==> src/rtl/pe_link_tx.sv <==
// rtl/pe_link_tx.sv - transmit end of the inter-PE link: beat FIFO plus credit-gated registered link word
// The link word is {valid, last, data}; a beat always spends at least one edge in the FIFO before it is sent.
module pe_link_tx #(
  parameter int AXIS_WIDTH = 128,
  parameter int LINK_WIDTH = 130,
  parameter int FIFO_DEPTH = 4,
  parameter int CREDITS    = 4,
  parameter int CNT_BITS   = 3
) (
  input  logic                  clk,
  input  logic                  reset,
  input  logic                  ap_start,
  input  logic [AXIS_WIDTH-1:0] din,
  input  logic                  din_last,
  input  logic                  val_in,
  output logic                  ready_upward,
  output logic [LINK_WIDTH-1:0] out_to_link,
  input  logic                  credit_in,
  output logic [CNT_BITS-1:0]   credit_count,
  output logic                  credit_err,
  output logic                  idle
);

  localparam int PTR_W = (FIFO_DEPTH > 1) ? $clog2(FIFO_DEPTH) : 1;
  localparam logic [CNT_BITS-1:0] DEPTH_C   = CNT_BITS'(FIFO_DEPTH);
  localparam logic [CNT_BITS-1:0] CREDITS_C = CNT_BITS'(CREDITS);

  logic [AXIS_WIDTH:0]   mem [FIFO_DEPTH];
  logic [PTR_W-1:0]      wptr;
  logic [PTR_W-1:0]      rptr;
  logic [CNT_BITS-1:0]   occupancy;
  logic                  accept;
  logic                  send;
  logic                  credit_sat;

  // Gating with reset keeps ready low during reset even though occupancy is already zero.
  assign ready_upward = reset && ap_start && (occupancy < DEPTH_C);
  assign accept       = val_in && ready_upward;
  assign send         = ap_start && (occupancy != '0) && (credit_count != '0);
  assign credit_sat   = credit_in && !send && (credit_count == CREDITS_C);
  assign idle         = (occupancy == '0) && (credit_count == CREDITS_C);

  // Storage needs no reset: occupancy alone decides which entries are live.
  always_ff @(posedge clk) begin
    if (accept) begin
      mem[wptr] <= {din_last, din};
    end
  end

  always_ff @(posedge clk or negedge reset) begin
    if (!reset) begin
      wptr      <= '0;
      rptr      <= '0;
      occupancy <= '0;
    end else begin
      if (accept) begin
        wptr <= wptr + 1'b1;
      end
      if (send) begin
        rptr <= rptr + 1'b1;
      end
      case ({accept, send})
        2'b10:   occupancy <= occupancy + 1'b1;
        2'b01:   occupancy <= occupancy - 1'b1;
        default: occupancy <= occupancy;
      endcase
    end
  end

  always_ff @(posedge clk or negedge reset) begin
    if (!reset) begin
      credit_count <= CREDITS_C;
      credit_err   <= 1'b0;
    end else begin
      if (credit_sat) begin
        credit_err <= 1'b1;
      end else begin
        case ({send, credit_in})
          2'b10:   credit_count <= credit_count - 1'b1;
          2'b01:   credit_count <= credit_count + 1'b1;
          default: credit_count <= credit_count;
        endcase
      end
    end
  end

  // Only the valid bit drops on idle cycles; last/data keep the previous beat.
  always_ff @(posedge clk or negedge reset) begin
    if (!reset) begin
      out_to_link <= '0;
    end else if (send) begin
      out_to_link <= {1'b1, mem[rptr]};
    end else begin
      out_to_link[LINK_WIDTH-1] <= 1'b0;
    end
  end

endmodule

==> config.mk <==
export PLATFORM = asap7
export DESIGN_NAME = pe_link_tx
export DESIGN_NICKNAME = d
export VERILOG_FILES = /design/src/rtl/pe_link_tx.sv
export SDC_FILE = /design/constraint.sdc
export NUM_CORES = 1
export LEC_CHECK = 0
export BUFFER_PORTS_ARGS = -buffer_cell BUFx2_ASAP7_75t_R
export CORE_MARGIN = 1.2
export CORE_UTILIZATION = 60
export CORNER = WC
export DETAILED_ROUTE_END_ITERATION = 12
export PLACE_DENSITY = 0.85
export SYNTH_ARGS = -nofsm -noshare
export SYNTH_HDL_FRONTEND = slang
export SYNTH_SLANG_ARGS = --single-unit
==> constraint.sdc <==
# times in ps, capacitances in fF
create_clock -name clk -period 449 [get_ports clk]
set_clock_uncertainty 10 [all_clocks]
set_input_delay 89.8 -clock clk [delete_from_list [all_inputs] [get_ports clk]]
set_output_delay 89.8 -clock clk [all_outputs]
set_load 2 [all_outputs]
==> asap7_excerpts/config.mk <==
# From asap7/config.mk (excerpt)
# The design's config.mk overrides what is set with ?=.
export DONT_USE_CELLS          = *x1p*_ASAP7* *xp*_ASAP7*
export DONT_USE_CELLS          += SDF* ICG*
export IO_PLACER_H             ?= M4
export IO_PLACER_V             ?= M5
export MIN_ROUTING_LAYER       ?= M2
export MIN_CLK_ROUTING_LAYER   ?= M4
export MAX_ROUTING_LAYER       ?= M7
==> asap7_excerpts/tech.lef <==
# From asap7/lef/asap7_tech_1x_201209.lef (excerpt)
LAYER M1
  TYPE ROUTING ;
  DIRECTION VERTICAL ;
  PITCH 0.036 ;
  WIDTH 0.018 ;
END M1
LAYER M2
  TYPE ROUTING ;
  DIRECTION HORIZONTAL ;
  WIDTH 0.018 ;
  PITCH 0.045 0.036 ;
END M2
LAYER M3
  TYPE ROUTING ;
  DIRECTION VERTICAL ;
  PITCH 0.036 ;
  WIDTH 0.018 ;
END M3
LAYER M4
  TYPE ROUTING ;
  DIRECTION HORIZONTAL ;
  PITCH 0.048 ;
  WIDTH 0.024 ;
END M4
LAYER M5
  TYPE ROUTING ;
  DIRECTION VERTICAL ;
  PITCH 0.048 ;
  WIDTH 0.024 ;
END M5
LAYER M6
  TYPE ROUTING ;
  DIRECTION HORIZONTAL ;
  PITCH 0.064 ;
  WIDTH 0.032 ;
END M6
LAYER M7
  TYPE ROUTING ;
  DIRECTION VERTICAL ;
  PITCH 0.064 ;
  WIDTH 0.032 ;
  TYPE ROUTING ;
  DIRECTION VERTICAL ;
END M7
# From asap7/lef/asap7sc7p5t_28_R_1x_220121a.lef (excerpt)
SITE asap7sc7p5t
  CLASS CORE ;
  SIZE 0.054 BY 0.270 ;
END asap7sc7p5t
==> asap7_excerpts/setRC.tcl <==
# From asap7/setRC.tcl (excerpt)
# Resistance in kohm and capacitance in fF, per um of wire. Final timing uses extracted values instead.
set_layer_rc -layer M2 -resistance 4.62311E-02 -capacitance 1.84542E-01
set_layer_rc -layer M3 -resistance 3.63251E-02 -capacitance 1.53955E-01
set_layer_rc -layer M4 -resistance 2.03083E-02 -capacitance 1.89434E-01
set_layer_rc -layer M5 -resistance 1.93005E-02 -capacitance 1.71593E-01
set_layer_rc -layer M6 -resistance 1.18619E-02 -capacitance 1.76146E-01
set_layer_rc -layer M7 -resistance 1.25311E-02 -capacitance 1.47030E-01
set_wire_rc -signal -resistance 3.23151E-02 -capacitance 1.73323E-01
set_wire_rc -clock -resistance 5.13971E-02 -capacitance 1.44549E-01
==> asap7_excerpts/cells.lib <==
/* An excerpt, not the whole library; the values are those that the flow read. Cells: for some kinds
   of gate, the type with the most total area after synthesis (run 1). Some cells of the worst setup
   path after synthesis (run 1) are included. Some of that path's arcs have their delay table, in
   full. The other tables are samples, cut to their first index points. All files have the units and
   conditions of the first. Other cells, attributes and tables are omitted. */
/* asap7/lib/NLDM/asap7sc7p5t_AO_RVT_SS_nldm_211120.lib.gz */
library (asap7sc7p5t_AO_RVT_SS_nldm_211120) {
  delay_model : table_lookup;
  capacitive_load_unit (1,ff);
  leakage_power_unit : "1pW";
  time_unit : "1ps";
  voltage_unit : "1V";
  nom_temperature : 100;
  nom_voltage : 0.63;
  operating_conditions (PVT_0P63V_100C) {
    process : 1;
    temperature : 100;
    voltage : 0.63;
  }
  cell (AO21x1_ASAP7_75t_R) {
    area : 0.08748;
    leakage_power () {
      value : 1595.57;
    }
    pin (Y) {
      direction : output;
      function : "(A1 * A2) + (B)";
    }
    pin (A1) {
      direction : input;
      capacitance : 0.514506;
      rise_capacitance : 0.514506;
      fall_capacitance : 0.50706;
    }
    pin (A2) {
      direction : input;
      capacitance : 0.528252;
      rise_capacitance : 0.528014;
      fall_capacitance : 0.528252;
    }
    pin (B) {
      direction : input;
      capacitance : 0.529141;
      rise_capacitance : 0.525341;
      fall_capacitance : 0.529141;
    }
  }
}
/* asap7/lib/NLDM/asap7sc7p5t_OA_RVT_SS_nldm_211120.lib.gz */
library (asap7sc7p5t_OA_RVT_SS_nldm_211120) {
  cell (OA211x2_ASAP7_75t_R) {
    area : 0.11664;
    leakage_power () {
      value : 2244.72;
    }
    pin (Y) {
      direction : output;
      function : "(A1 * B * C) + (A2 * B * C)";
    }
    pin (A1) {
      direction : input;
      capacitance : 0.452518;
      rise_capacitance : 0.450054;
      fall_capacitance : 0.452518;
    }
    pin (A2) {
      direction : input;
      capacitance : 0.481403;
      rise_capacitance : 0.481403;
      fall_capacitance : 0.480953;
    }
    pin (B) {
      direction : input;
      capacitance : 0.364942;
      rise_capacitance : 0.364942;
      fall_capacitance : 0.359935;
    }
    pin (C) {
      direction : input;
      capacitance : 0.375156;
      rise_capacitance : 0.375156;
      fall_capacitance : 0.368269;
    }
  }
}
/* asap7/lib/NLDM/asap7sc7p5t_SEQ_RVT_SS_nldm_220123.lib */
library (asap7sc7p5t_SEQ_RVT_SS_nldm_220123) {
  lu_table_template (delay_template_7x7) {
    variable_1 : input_net_transition;
    variable_2 : total_output_net_capacitance;
  }
  power_lut_template (passive_power_template_7x1) {
    variable_1 : input_transition_time;
  }
  cell (DFFASRHQNx1_ASAP7_75t_R) {
    area : 0.37908;
    pin (QN) {
      direction : output;
      function : "IQN";
      timing () {
        related_pin : "CLK";
        timing_sense : non_unate;
        timing_type : rising_edge;
        cell_rise (delay_template_7x7) {
          index_1 ("5, 10, 20, 40, 80, 160, 320");
          index_2 ("0.72, 1.44, 2.88, 5.76, 11.52, 23.04, 46.08");
          values ( \
            "75.4111, 83.5419, 97.0244, 119.339, 158.132, 232.379, 380.235", \
            "77.2531, 85.3986, 98.8772, 121.191, 159.987, 234.236, 382.081", \
            "80.9714, 89.1247, 102.605, 124.919, 163.711, 237.961, 385.814", \
            "87.9139, 96.0466, 109.524, 131.846, 170.7, 245.036, 392.446", \
            "98.813, 106.946, 120.426, 142.748, 181.592, 255.913, 403.476", \
            "114.235, 122.371, 135.837, 158.144, 196.988, 271.286, 418.959", \
            "135.732, 143.872, 157.338, 179.663, 218.5, 292.651, 440.443" \
          );
        }
      }
    }
    pin (CLK) {
      direction : input;
      capacitance : 0.433982;
      rise_capacitance : 0.433982;
      fall_capacitance : 0.433396;
    }
    pin (D) {
      direction : input;
      capacitance : 0.527811;
      rise_capacitance : 0.527811;
      fall_capacitance : 0.521693;
    }
    pin (RESETN) {
      direction : input;
      capacitance : 0.704025;
      rise_capacitance : 0.704025;
      fall_capacitance : 0.701066;
    }
    pin (SETN) {
      direction : input;
      capacitance : 1.02641;
      rise_capacitance : 1.02641;
      fall_capacitance : 1.0259;
    }
    ff (IQN,IQNN) {
      clear : "!SETN";
      clocked_on : "CLK";
      next_state : "!D";
      preset : "!RESETN";
    }
  }
  cell (DFFHQNx1_ASAP7_75t_R) {
    area : 0.2916;
    leakage_power () {
      value : 3148.24;
    }
    pin (QN) {
      direction : output;
      function : "IQN";
    }
    pin (CLK) {
      direction : input;
      capacitance : 0.446638;
      rise_capacitance : 0.446567;
      fall_capacitance : 0.446638;
      internal_power () {
        when : "(!D * !QN)";
        fall_power (passive_power_template_7x1) {
          index_1 ("5, 10, 20");
          values ( \
            "0.451302, 0.449199, 0.445102" \
          );
        }
      }
    }
    pin (D) {
      direction : input;
      capacitance : 0.524726;
      rise_capacitance : 0.524726;
      fall_capacitance : 0.518657;
    }
    ff (IQN,IQNN) {
      clocked_on : "CLK";
      next_state : "!D";
    }
  }
}
/* asap7/lib/NLDM/asap7sc7p5t_SIMPLE_RVT_SS_nldm_211120.lib.gz */
library (asap7sc7p5t_SIMPLE_RVT_SS_nldm_211120) {
  lu_table_template (delay_template_7x7_x1) {
    variable_1 : input_net_transition;
    variable_2 : total_output_net_capacitance;
  }
  power_lut_template (power_template_7x7_x1) {
    variable_1 : input_transition_time;
    variable_2 : total_output_net_capacitance;
  }
  cell (AND4x1_ASAP7_75t_R) {
    area : 0.10206;
    pin (Y) {
      direction : output;
      function : "(A * B * C * D)";
      timing () {
        related_pin : "A";
        timing_sense : positive_unate;
        timing_type : combinational;
        cell_rise (delay_template_7x7_x1) {
          index_1 ("5, 10, 20, 40, 80, 160, 320");
          index_2 ("0.72, 1.44, 2.88, 5.76, 11.52, 23.04, 46.08");
          values ( \
            "39.1827, 45.6972, 56.7521, 76.3019, 113.617, 187.394, 334.621", \
            "40.2212, 46.7125, 57.6849, 77.281, 114.573, 188.429, 335.688", \
            "42.5681, 49.0651, 60.0527, 79.6205, 116.932, 190.724, 337.971", \
            "48.3751, 54.798, 65.6762, 85.3369, 122.654, 196.459, 343.713", \
            "58.105, 64.7437, 75.8849, 95.6346, 132.991, 206.779, 354.038", \
            "72.2912, 79.0489, 90.3428, 110.187, 148.354, 222.129, 369.276", \
            "93.3918, 100.515, 112.185, 132.275, 170.08, 244.746, 392.449" \
          );
        }
      }
    }
    pin (A) {
      direction : input;
      capacitance : 0.553061;
      rise_capacitance : 0.552403;
      fall_capacitance : 0.553061;
    }
    pin (B) {
      direction : input;
      capacitance : 0.510941;
      rise_capacitance : 0.510941;
      fall_capacitance : 0.502132;
    }
    pin (C) {
      direction : input;
      capacitance : 0.507309;
      rise_capacitance : 0.507309;
      fall_capacitance : 0.496968;
    }
    pin (D) {
      direction : input;
      capacitance : 0.526481;
      rise_capacitance : 0.526481;
      fall_capacitance : 0.514802;
    }
  }
  cell (NAND2x1_ASAP7_75t_R) {
    area : 0.08748;
    leakage_power () {
      value : 1019.9;
    }
    pin (Y) {
      direction : output;
      function : "(!A) + (!B)";
    }
    pin (A) {
      direction : input;
      capacitance : 0.924899;
      rise_capacitance : 0.924899;
      fall_capacitance : 0.89242;
    }
    pin (B) {
      direction : input;
      capacitance : 0.924444;
      rise_capacitance : 0.924352;
      fall_capacitance : 0.924444;
    }
  }
  cell (NOR2x1_ASAP7_75t_R) {
    area : 0.08748;
    leakage_power () {
      value : 1352.53;
    }
    pin (Y) {
      direction : output;
      function : "(!A * !B)";
      internal_power () {
        related_pin : "B";
        rise_power (power_template_7x7_x1) {
          index_1 ("5, 10, 20");
          index_2 ("0.72, 1.44, 2.88");
          values ( \
            "0.179063, 0.181669, 0.1831", \
            "0.174262, 0.177388, 0.180003", \
            "0.170389, 0.172932, 0.176836" \
          );
        }
      }
    }
    pin (A) {
      direction : input;
      capacitance : 0.940205;
      rise_capacitance : 0.913092;
      fall_capacitance : 0.940205;
    }
    pin (B) {
      direction : input;
      capacitance : 0.955654;
      rise_capacitance : 0.955654;
      fall_capacitance : 0.953931;
    }
  }
}
The excerpt's cells in the synthesized netlist (run 1)

Instances and area:

| cell type                     | number | area of all instances (µm²) |
|---|---|---|
| DFFHQNx1                      | 516    | 150.466 |
| DFFASRHQNx1                   | 141    | 53.450 |
| NOR2x1                        | 517    | 45.227 |
| AO21x1                        | 509    | 44.527 |
| OA211x2                       | 261    | 30.443 |
| NAND2x1                       | 265    | 23.182 |
| AND4x1                        | 3      | 0.306 |
| types not in the excerpt (19) | 931    | 73.702 |
| total                         | 3,143  | 421.304 |

Worst setup path after synthesis (run 1), arc by arc

No wires, ideal clock.

Kind: register -> register
Clock arrival at the launching flip-flop: 0.0 ps

Arcs:

| cell type   | timing arc | edge in and out | slew at the input (ps) | fanout | load capacitance (fF) | cell delay (ps) | arrival at the output (ps) |
|---|---|---|---|---|---|---|---|
| DFFASRHQNx1 | CLK->QN    | rise->rise      | 0.0                    | 5      | 3.74                  | 101.8           | 101.8 |
| AND4x1      | A->Y       | rise->rise      | 73.7                   | 1      | 1.12                  | 60.2            | 162.1 |
| BUFx6f      | A->Y       | rise->rise      | 29.8                   | 9      | 6.03                  | 33.4            | 195.5 |
| AND3x1      | C->Y       | rise->rise      | 20.9                   | 1      | 1.12                  | 40.9            | 236.3 |
| BUFx6f      | A->Y       | rise->rise      | 26.1                   | 7      | 6.06                  | 32.2            | 268.5 |
| BUFx4f      | A->Y       | rise->rise      | 20.8                   | 10     | 9.19                  | 40.0            | 308.5 |
| BUFx3       | A->Y       | rise->rise      | 38.3                   | 10     | 5.68                  | 43.6            | 352.0 |
| AO21x2      | A2->Y      | rise->rise      | 33.4                   | 1      | 0.52                  | 34.7            | 386.8 |

Arrival time: 386.8 ps
Required time: 410.9 ps
Path slack: 24.1 ps

==> results of run 1 <==
==> cells in the final DEF, fill, tap and decap left out <==
master       Yosys  routed
NOR2x1         517     517
DFFHQNx1       516     516
AO21x1         509     509
BUFx2          103     435
INVx1          398     398
NAND2x1        265     265
OA211x2        261     261
DFFASRHQNx1    141     141
TIEHIx1          1     141
OR3x1          131     131
OA21x2         130     130
BUFx6f          13      64
BUFx16f          0      34
BUFx3           70      30
BUFx12f         43      14
BUFx10           0      10
AO21x2           9       9
BUFx8            0       9
XNOR2x2          6       6
BUFx4f           6       6
OAI21x1          5       5
INVx3            1       5
OR4x1            4       4
AND3x2           1       3
AND3x1           6       3
INVx5            0       3
BUFx5            0       3
AND4x1           3       2
INVx6            0       2
INVx4            0       2
OR5x1            2       2
BUFx24           0       2
AND3x4           0       1
AOI21x1          1       1
AND2x2           1       1
AND4x2           0       1
INVx8            0       1
==> layout make-up <==
cell class              count  area share, %
clock inverters            12          0.225
clock buffers              56           3.11
inverters                 399           3.72
repair buffers            551           10.4
well taps                 243           1.50
multi-input cells        1851           36.5
flip-flops and latches    657           43.2
tie cells                 141           1.31
==> report_power, final <==
group | internal, µW | switching [µW]
clock | 543 | 467
combinational | 1720 | 1350
sequential | 2670 | 476
==> registers in the layout (all words and copies together) (netlist names) <==
register,flops
wptr,2
credit_count,3
mem,516
rptr,2
occupancy,3
credit_err,1
out_to_link,130
==> timing repair <==
action | 4_1_cts | 5_1_grt
gates cloned | 0 | 0
setup buffers | 3 | 5
hold endpoints to repair | 540 | 0
endpoints found under the setup margin | 4 | 379
gates resized for setup | 8 | 47
pin swaps | 2 | 1
hold buffers | 131 | 0
==> worst register-to-register path: stages, from the launching register on <==
cell	delay [ps]
DFFASRHQNx1	93
AND3x1	59
OR3x1	58
BUFx6f	55
BUFx6f	60
OR3x1	46
OA21x2	32
==> per-layer routing <==
layer | share of wire (%) | vias to the layer above | track usage (%)
M1 | - | 11000 | -
M2 | 37 | 15000 | 27.6
M3 | 49 | 1661 | 24.0
M4 | 11 | 249 | 2.44
M5 | 3.3 | 0 | 2.40
M6 | 0 | 0 | 0
M7 | 0 | - | 0
==> logic make-up (layout without fill, tap and decap cells) <==
kind of cell    after synthesis  in the layout  synth area share, %
compound gates              915            915                 21.3
flops                       657            657                 48.4
buf+inv                     634           1018                 10.7
other cells                   1            141               0.0104
simple gates                930            930                 19.4
xor+xnor                      6              6                0.228
==> per-stage QoR <==
stage               setup WS, ps  instances  utilization, %  power (µW)  area (µm²)
CTS                        -45.8       3905            67.8        7220         469
detailed placement          3.16       3703            64.1        6200         443
floorplan                   24.1       3283               -        5760         427
global route               -54.0       3910            68.3        7480         472
global placement            15.3       3703            64.1        6150         443
finish                     -39.6       3910            68.3        7230         472
==> path summary, 6_finish.rpt <==
kind / from / end / slack [ps] / cells after the start
max: occupancy[2] / idle / -40 / 4
min reg2reg: credit_err / credit_err / 71 / 1
min: din[23] / mem[0][23] / 9 / 3
min in group asynchronous: reset / out_to_link[112] / 23 / 4
max in group asynchronous: reset / credit_count[2] / 218 / 5
max reg2reg: credit_count[0] / out_to_link[68] / -3 / 6
==> flow_summary.toml, run 1 <==
[sta]
hold_viol = 0
period_share_pct = 109
relSlewSlack_pct = 27.4
finalMaxSlewViolations = 0
min_period_ps = 489
rsz0062_at_grt = "true"
setup_tns_ps = -50.1
holdWs_ps = 8.63
tightest_slew_ps = 232
fmax_mhz = 2050
setup_viol = 5
setup_ws_ps = -39.6

[synthesis]
yosysUniqueCellTypes = 26
netlist.area_leader.share_pct = 35.7
syn_area_per_cell_um2 = 0.134
synth_ff_type = "DFFHQNx1"
async_flop_share_pct = 21.5
yosysTopAreaCell = "DFFHQNx1"
yosys-top-cells-count = "517 x NOR2x1, 516 x DFFHQNx1, 509 x AO21x1, 398 x INVx1, 265 x NAND2x1"
syn_area_um2 = 421
yosysSeqAreaShare_pct = 48.4
synth.most_common_cell = "NOR2x1"
synth_seq_cells = 657
syn_inst = 3143
synth.area.top_cells = "DFFHQNx1 36%, DFFASRHQNx1 13%, NOR2x1 11%"
ys_warn_count = 1

[clocking]
htree_levels = 2
clk_latency_ps = 135
cts.sinks = 657
clockBufferDepth = 3
clkTransAtPathRegs_ps = 23
cts_inserted_buffers = 37
root_buffer = "BUFx8"
cts_tree = "done"

[routing]
first_pass_iters = 4
final_antenna_net_count = 0
initialDrtViolationCount = 683
wl_m4_um = 893
routed_via_density = 7.13
wl_m2_mm = 3.03
drt-total-wl_mm = 8.21
wl_per_cell_um = 2.10
wl_m3_mm = 4.02
vias = 27900
drc = 0

[setup_path]
criticalPathCategory = "reg -> out"
worst_ep_arrival_time_ps = 389
cp-end-kind = "output pin"
cp_cell_sequence = "AND3x2, BUFx6f, AND4x1, BUFx3"
critPathSlowestCell = "DFFASRHQNx1"
worstPathMaxFanout = 2
critPathBufInv = 2
worstPathRequired_ps = 349
crit_family = "simple AND/OR/NAND/NOR gates"
critPathLaunchType = "register"
slowest_delay_ps = 90

[floorplanning]
fp.dieArea_um2 = 835
die-width_um = 28.9
fp.coreArea_um2 = 692
start_util_pct = 60.9
rows = 97
ios = 270
die_height_um = 28.9

[grt]
track_usage_pct = 11.6
grt_max_degree = 71
grt_overflow_total = 0
grt_pass1_vias = 25700
grt_pass1_wl_mm = 12.9

[status]
violations = "setup timing"
run_status = "finished, violations left"

[power]
pwr_density_cell_nw_per_um2 = 15300
ir_worst_vdd_uv = 7830
p_leak_uw = 5.17

[finish]
n_antenna_cell = 0
nFillCells = 3180
final_layout_size_suffix_gt1_share_pct = 28.1
nets = 3772
syn2layout_area_growth_pct = 12.1
multi_input_area_um2 = 173
seq_area_um2 = 204

[placed_design]
hpwl_mm = 5.48
gp_congestion = 0.555
port-buffer-count = 269

[flow_run]
maxCapViolations = 0

[min_path]
hp-class = "in -> reg"
No activity file was read; power rests on OpenSTA's default activity.
==> run 2: changes to the inputs <==
MAX_ROUTING_LAYER = M5   (was unset)
==> run 2 against run 1 <==
  * The run still ends with setup timing unresolved
  * Register-to-register slack gained 14 ps
  * Count of clock-buffer cells in the layout is 1 higher
  * Wire length shrank 2.2%
  * Critical path type unchanged
  * Cell count fell by 0.33%
  * Die area unchanged
  * Largest cell class unchanged
  * Clock power about the same
  * Highest routed layer unchanged
  * Combinational power about the same
==> flow_summary.toml, run 2 (synthesis gave the netlist of run 1 again) <==
[clocking]
clockBufferDepth = 3
cts_inserted_buffers = 37
clk_latency_ps = 131
root_buffer = "BUFx8"
htree_levels = 2
cts_tree = "done"
cts.sinks = 657
clkTransAtPathRegs_ps = 27

[routing]
wl_m3_mm = 3.87
wl_m4_um = 880
routed_via_density = 7.05
wl_per_cell_um = 2.06
final_antenna_net_count = 0
initialDrtViolationCount = 829
first_pass_iters = 4
drc = 0
wl_m2_mm = 3.05
vias = 27500
drt-total-wl_mm = 8.03

[finish]
nFillCells = 3203
reg.largest.list = "mem (516), out_to_link (130)"
n_antenna_cell = 0
largest_register_ffs = 516
final_cell_mix = "517 x NOR2x1, 516 x DFFHQNx1, 509 x AO21x1, 439 x BUFx2, 398 x INVx1"
final_common_cell = "NOR2x1"
largest_register = "mem"
syn2layout_area_growth_pct = 11.3
final_cell_area_um2 = 469
final_layout_size_suffix_gt1_share_pct = 27.9
nets = 3762

[power]
power.switching_uw = 2270
p_leak_uw = 5.02
comb_power_share_pct = 42.6
sw_frac_of_total_pct = 31.6
p_clk_share_pct = 13.7
pwr_density_cell_nw_per_um2 = 15300
seqPwrFrac_pct = 43.7
internal_power_uw = 4910
ir_worst_vdd_uv = 6780

[floorplanning]
rows = 97
start_util_pct = 60.9
die_height_um = 28.9
fp.dieArea_um2 = 835
ios = 270
die-width_um = 28.9
fp.coreArea_um2 = 692

[sta]
setup_ws_ps = -32.8
min_period_ps = 482
tightest_slew_ps = 199
relSlewSlack_pct = 37.8
period_share_pct = 107
fmax_mhz = 2080
setup_tns_ps = -44.2
finalMaxSlewViolations = 0
rsz0062_at_grt = "true"
hold_viol = 0
setup_viol = 2

[grt]
grt_max_degree = 56
track_usage_pct = 14.8
grt_pass1_wl_mm = 12.7
grt_pass1_vias = 25200
grt_overflow_total = 0

[setup_path]
criticalPathCategory = "reg -> out"
cp_num_cells = 4
worstPathMaxFanout = 2
cp-end-kind = "output pin"
critPathLaunchType = "register"
worstPathRequired_ps = 349
critPathBufInv = 2
worst_ep_arrival_time_ps = 382
critPathSlowestCell = "DFFASRHQNx1"
crit_family = "simple AND/OR/NAND/NOR gates"
slowest_delay_ps = 89
r2r_cells = 7
cp_cell_sequence = "AND3x2, BUFx6f, AND4x1, BUFx3"

[placed_design]
gp_congestion = 0.588
port-buffer-count = 269
placed_area_um2 = 442
hpwl_mm = 5.40
dp_worst_setup_slack_ps = 6.41

[flow_run]
maxCapViolations = 0

[min_path]
hp-class = "in -> reg"
hold_path_depth = 3

[status]
run_status = "finished, violations left"
violations = "setup timing"
## run 2: cell types whose count changed in the layout (fill, tap and decap cells not counted), sizes merged
| cell | previous run | this run |
|---|---|---|
| BUF | 607 | 598 |
| CKINVDC | 0 | 1 |
| INV | 411 | 406 |
## run 2: final timing paths
kind                                    end         start  slack (ps)
min in group asynchronous  out_to_link[127]         reset          29
hold reg to reg                  credit_err    credit_err          72
hold / removal                   mem[1][38]       din[38]          11
max in group asynchronous   credit_count[2]         reset         188
setup reg to reg                 mem[0][12]  occupancy[2]          11
setup / recovery                       idle  occupancy[2]         -33
## run 2: stage by stage
| stage | utilization (%) | std cells | total power [µW] | hold slack [ps] |
|---|---|---|---|---|
| 2_1_floorplan | - | 3283 | 5760 | 37.0 |
| 3_3_place_gp | 64.0 | 3694 | 6150 | 72.1 |
| 3_5_place_dp | 64.0 | 3694 | 6190 | 70.5 |
| 4_1_cts | 67.6 | 3892 | 7190 | 4.38 |
| 5_1_grt | 67.8 | 3897 | 7440 | 2.71 |
| 6_report | 67.8 | 3897 | 7190 | 11.1 |
## run 2: what timing repair did
action / CTS / global route
resized for setup: 11 / 23
endpoints found under the hold margin: 531 / 2
gates cloned: 0 / 0
hold buffers: 130 / 1
setup buffers: 3 / 4
endpoints found under the setup margin: 3 / 248
pin swaps: 2 / 1
## run 2: metal layers
| metal | share of wire (%) | vias up | global-route usage (%) |
|---|---|---|---|
| M7 | 0 | - | - |
| M5 | 2.9 | 0 | 2.14 |
| M1 | - | 11000 | - |
| M3 | 48 | 1573 | 23.1 |
| M6 | 0 | 0 | - |
| M2 | 38 | 14700 | 27.8 |
| M4 | 11 | 236 | 2.33 |
## run 2: power by group through the flow
stage	Combinational [µW]	Clock, µW	Sequential (µW)
6_report	3060	987	3140
3_5_place_dp	3010	0	3180
5_1_grt	3220	1030	3190
3_3_place_gp	2970	0	3180
4_1_cts	3050	992	3150
2_1_floorplan	2620	0	3140
## run 2: final cells by class
class	instances	area [µm²]	share of cell area, %
tap	243	7.09	1.51
sequential	657	204	43.5
tie	141	6.17	1.32
clock buffer	57	14.3	3.06
timing repair buffer	541	46.5	9.91
clock inverter	8	0.948	0.202
inverter	399	17.6	3.75
multi-input combinational	1851	172	36.8
## run 2: tightest hold or removal path, stage by stage
cell    delay (ps)
BUFx2           23
BUFx2           31
AO21x1          32
==> run 3: changes to the inputs <==
--- a/config.mk
+++ b/config.mk
@@ -6,5 +6,5 @@
 export NUM_CORES = 1
 export LEC_CHECK = 0
-export BUFFER_PORTS_ARGS = -buffer_cell BUFx2_ASAP7_75t_R
+export BUFFER_PORTS_ARGS = -buffer_cell BUFx4_ASAP7_75t_R
 export CORE_MARGIN = 1.2
 export CORE_UTILIZATION = 60
--- a/constraint.sdc
+++ b/constraint.sdc
@@ -4,3 +4,3 @@
 set_input_delay 89.8 -clock clk [delete_from_list [all_inputs] [get_ports clk]]
 set_output_delay 89.8 -clock clk [all_outputs]
-set_load 2 [all_outputs]
+set_load 0.5 [all_outputs]
==> run 3 against run 2 <==
  * The run still ends with setup timing unresolved
  * Critical path depth stayed put
  * Clock power is 5.1% lower
  * Register-to-register slack worse by 8 ps
  * Worst setup slack worse by 6.3 ps
  * Utilization is 1.7 points higher
  * Sequential share of layout area is 1.1 points lower
  * Power is 0.31% higher
  * Non-clock buffer count is 8 higher
  * Sequential power hardly changed
  * Flip-flop and latch count stayed put
  * Critical endpoint unchanged
==> flow_summary.toml, run 3 (synthesis gave the netlist of run 1 again) <==
[status]
run_status = "finished, violations left"
violations = "setup timing"

[finish]
seq_area_um2 = 204
largest_register = "mem"
multi_input_area_um2 = 173
final_layout_size_suffix_gt1_share_pct = 28.1
final_common_cell = "NOR2x1"
instances_no_fill = 3903
reg.largest.list = "mem (516), out_to_link (130)"
nFillCells = 3075
nets = 3769
syn2layout_area_growth_pct = 14.1
largest_register_ffs = 516
final_cell_mix = "517 x NOR2x1, 516 x DFFHQNx1, 509 x AO21x1, 395 x INVx1, 268 x BUFx4"
n_antenna_cell = 0

[setup_path]
reg2reg_to = "out_to_link[119]"
worstPathRequired_ps = 349
worstPathMaxFanout = 2
cp-end-kind = "output pin"
worst_ep_arrival_time_ps = 388
startpoint = "occupancy[0]"
worstSetupEndpoint = "idle"
cp_num_cells = 4
r2r_setup_slack_ps = 3
r2r_cells = 5
critPathSlowestCell = "DFFASRHQNx1"
criticalPathCategory = "reg -> out"
critPathBufInv = 2
crit_family = "simple AND/OR/NAND/NOR gates"
slowest_delay_ps = 91
r2r-start = "credit_count[0]"
critPathLaunchType = "register"
cp_cell_sequence = "AND3x2, BUFx6f, AND4x1, BUFx4f"

[sta]
hold_viol = 0
rsz0062_at_grt = "true"
finalMaxSlewViolations = 0
min_period_ps = 488
setup_ws_ps = -39.1
setup_viol = 1
fmax_mhz = 2050
period_share_pct = 109
relSlewSlack_pct = 32.9
tightest_slew_ps = 215

[clocking]
cts.sinks = 657
root_buffer = "BUFx8"
clkTransAtPathRegs_ps = 28
clockBufferDepth = 3
cts_inserted_buffers = 36
clk_latency_ps = 132
cts_tree = "done"
htree_levels = 2

[routing]
wl_m3_mm = 4.20
drt-total-wl_mm = 8.35
wl_per_cell_um = 2.14
routed_via_density = 7.23
drc = 0
first_pass_iters = 4
vias = 28200
wl_m4_um = 870
wl_m2_mm = 3.03
initialDrtViolationCount = 795
final_antenna_net_count = 0

[floorplanning]
fp.dieArea_um2 = 835
die-width_um = 28.9
ios = 270
die_height_um = 28.9
start_util_pct = 60.9
rows = 97
fp.coreArea_um2 = 692

[flow_run]
maxCapViolations = 0

[power]
sw_frac_of_total_pct = 30.9
pwr_density_cell_nw_per_um2 = 15000
power.switching_uw = 2230
seqPwrFrac_pct = 43.7
p_clk_share_pct = 13.0
ir_worst_vdd_uv = 6040
internal_power_uw = 4980
comb_power_share_pct = 43.3
p_total_uw = 7210
p_leak_uw = 5.41

[grt]
grt_pass1_wl_mm = 13.1
grt_pass1_vias = 26500
grt_max_degree = 85
track_usage_pct = 15.2
grt_overflow_total = 0

[placed_design]
port-buffer-count = 269
hpwl_mm = 5.67
numPlacedInstances = 3691
gp_congestion = 0.619

[min_path]
hp-class = "in -> reg"
min-delay-start = "din[90]"
==> run 3: cell types whose count changed in the layout (fill, tap and decap cells not counted), sizes merged <==
cell	delta
INV	+4
BUF	+2
==> run 3: area by class of cell <==
type / instances / share of cell area, %
Sequential cell: 657 / 42.4
Tap cell: 243 / 1.47
Timing Repair Buffer: 549 / 12.2
Inverter: 399 / 3.70
Tie cell: 141 / 1.28
Multi-Input combinational cell: 1851 / 36.0
Clock inverter: 12 / 0.206
Clock buffer: 51 / 2.72
==> run 3: worst register-to-register path, stage delays in order (launching register included) <==
cell         delay (ps)
DFFASRHQNx1          94
AND3x1               62
OR3x1                47
BUFx6f               72
OR3x1                89
OA21x2               37
==> run 3: how the worst min path moves through the flow <==
stage | end | slack, ps | cells past startpoint
after floorplan | credit_count[2] | 37 | 0
after global placement | credit_err | 72 | 1
after detailed placement | credit_err | 72 | 1
after CTS | mem[0][66] | 15 | 3
after global routing | mem[0][66] | 12 | 3
final | mem[1][90] | 21 | 3
==> run 3: what timing repair did <==
item                                   4_1_cts  5_1_grt
endpoints found under the hold margin      513        0
pin swaps                                    1        2
gates cloned                                 0        7
setup buffers                                5        9
resized for setup                           24       73
hold buffers                               129        0
setup endpoints to repair                   18      494
==> run 3: power groups by stage <==
stage                     Clock (µW)  Sequential (µW)  Combinational, µW
final                            937             3150               3120
after global routing             981             3190               3280
after CTS                        941             3150               3080
after detailed placement           0             3190               3030
after global placement             0             3170               2970
after floorplan                    0             3140               2540
==> run 3: through the flow <==
stage	hold WS (ps)	cell area [µm²]	setup WS [ps]	setup TNS (ps)	util (%)
3_3_place_gp	72.4	450	-2.86	-36.3	65.1
5_1_grt	12.1	481	-50.3	-70.9	69.5
3_5_place_dp	72.1	450	-7.14	-145	65.1
2_1_floorplan	37.0	427	24.1	0	-
4_1_cts	14.9	475	-44.6	-45.3	68.7
6_report	20.6	481	-39.1	-39.1	69.5
==> run 3: routing by layer <==
layer | part of all wire, % | vias to the layer above | GRT usage (%)
M1 | - | 11000 | -
M2 | 36 | 15300 | 27.4
M3 | 50 | 1682 | 24.7
M4 | 10 | 221 | 2.34
M5 | 3.0 | 0 | 2.21
M6 | 0 | 0 | -
M7 | 0 | - | -
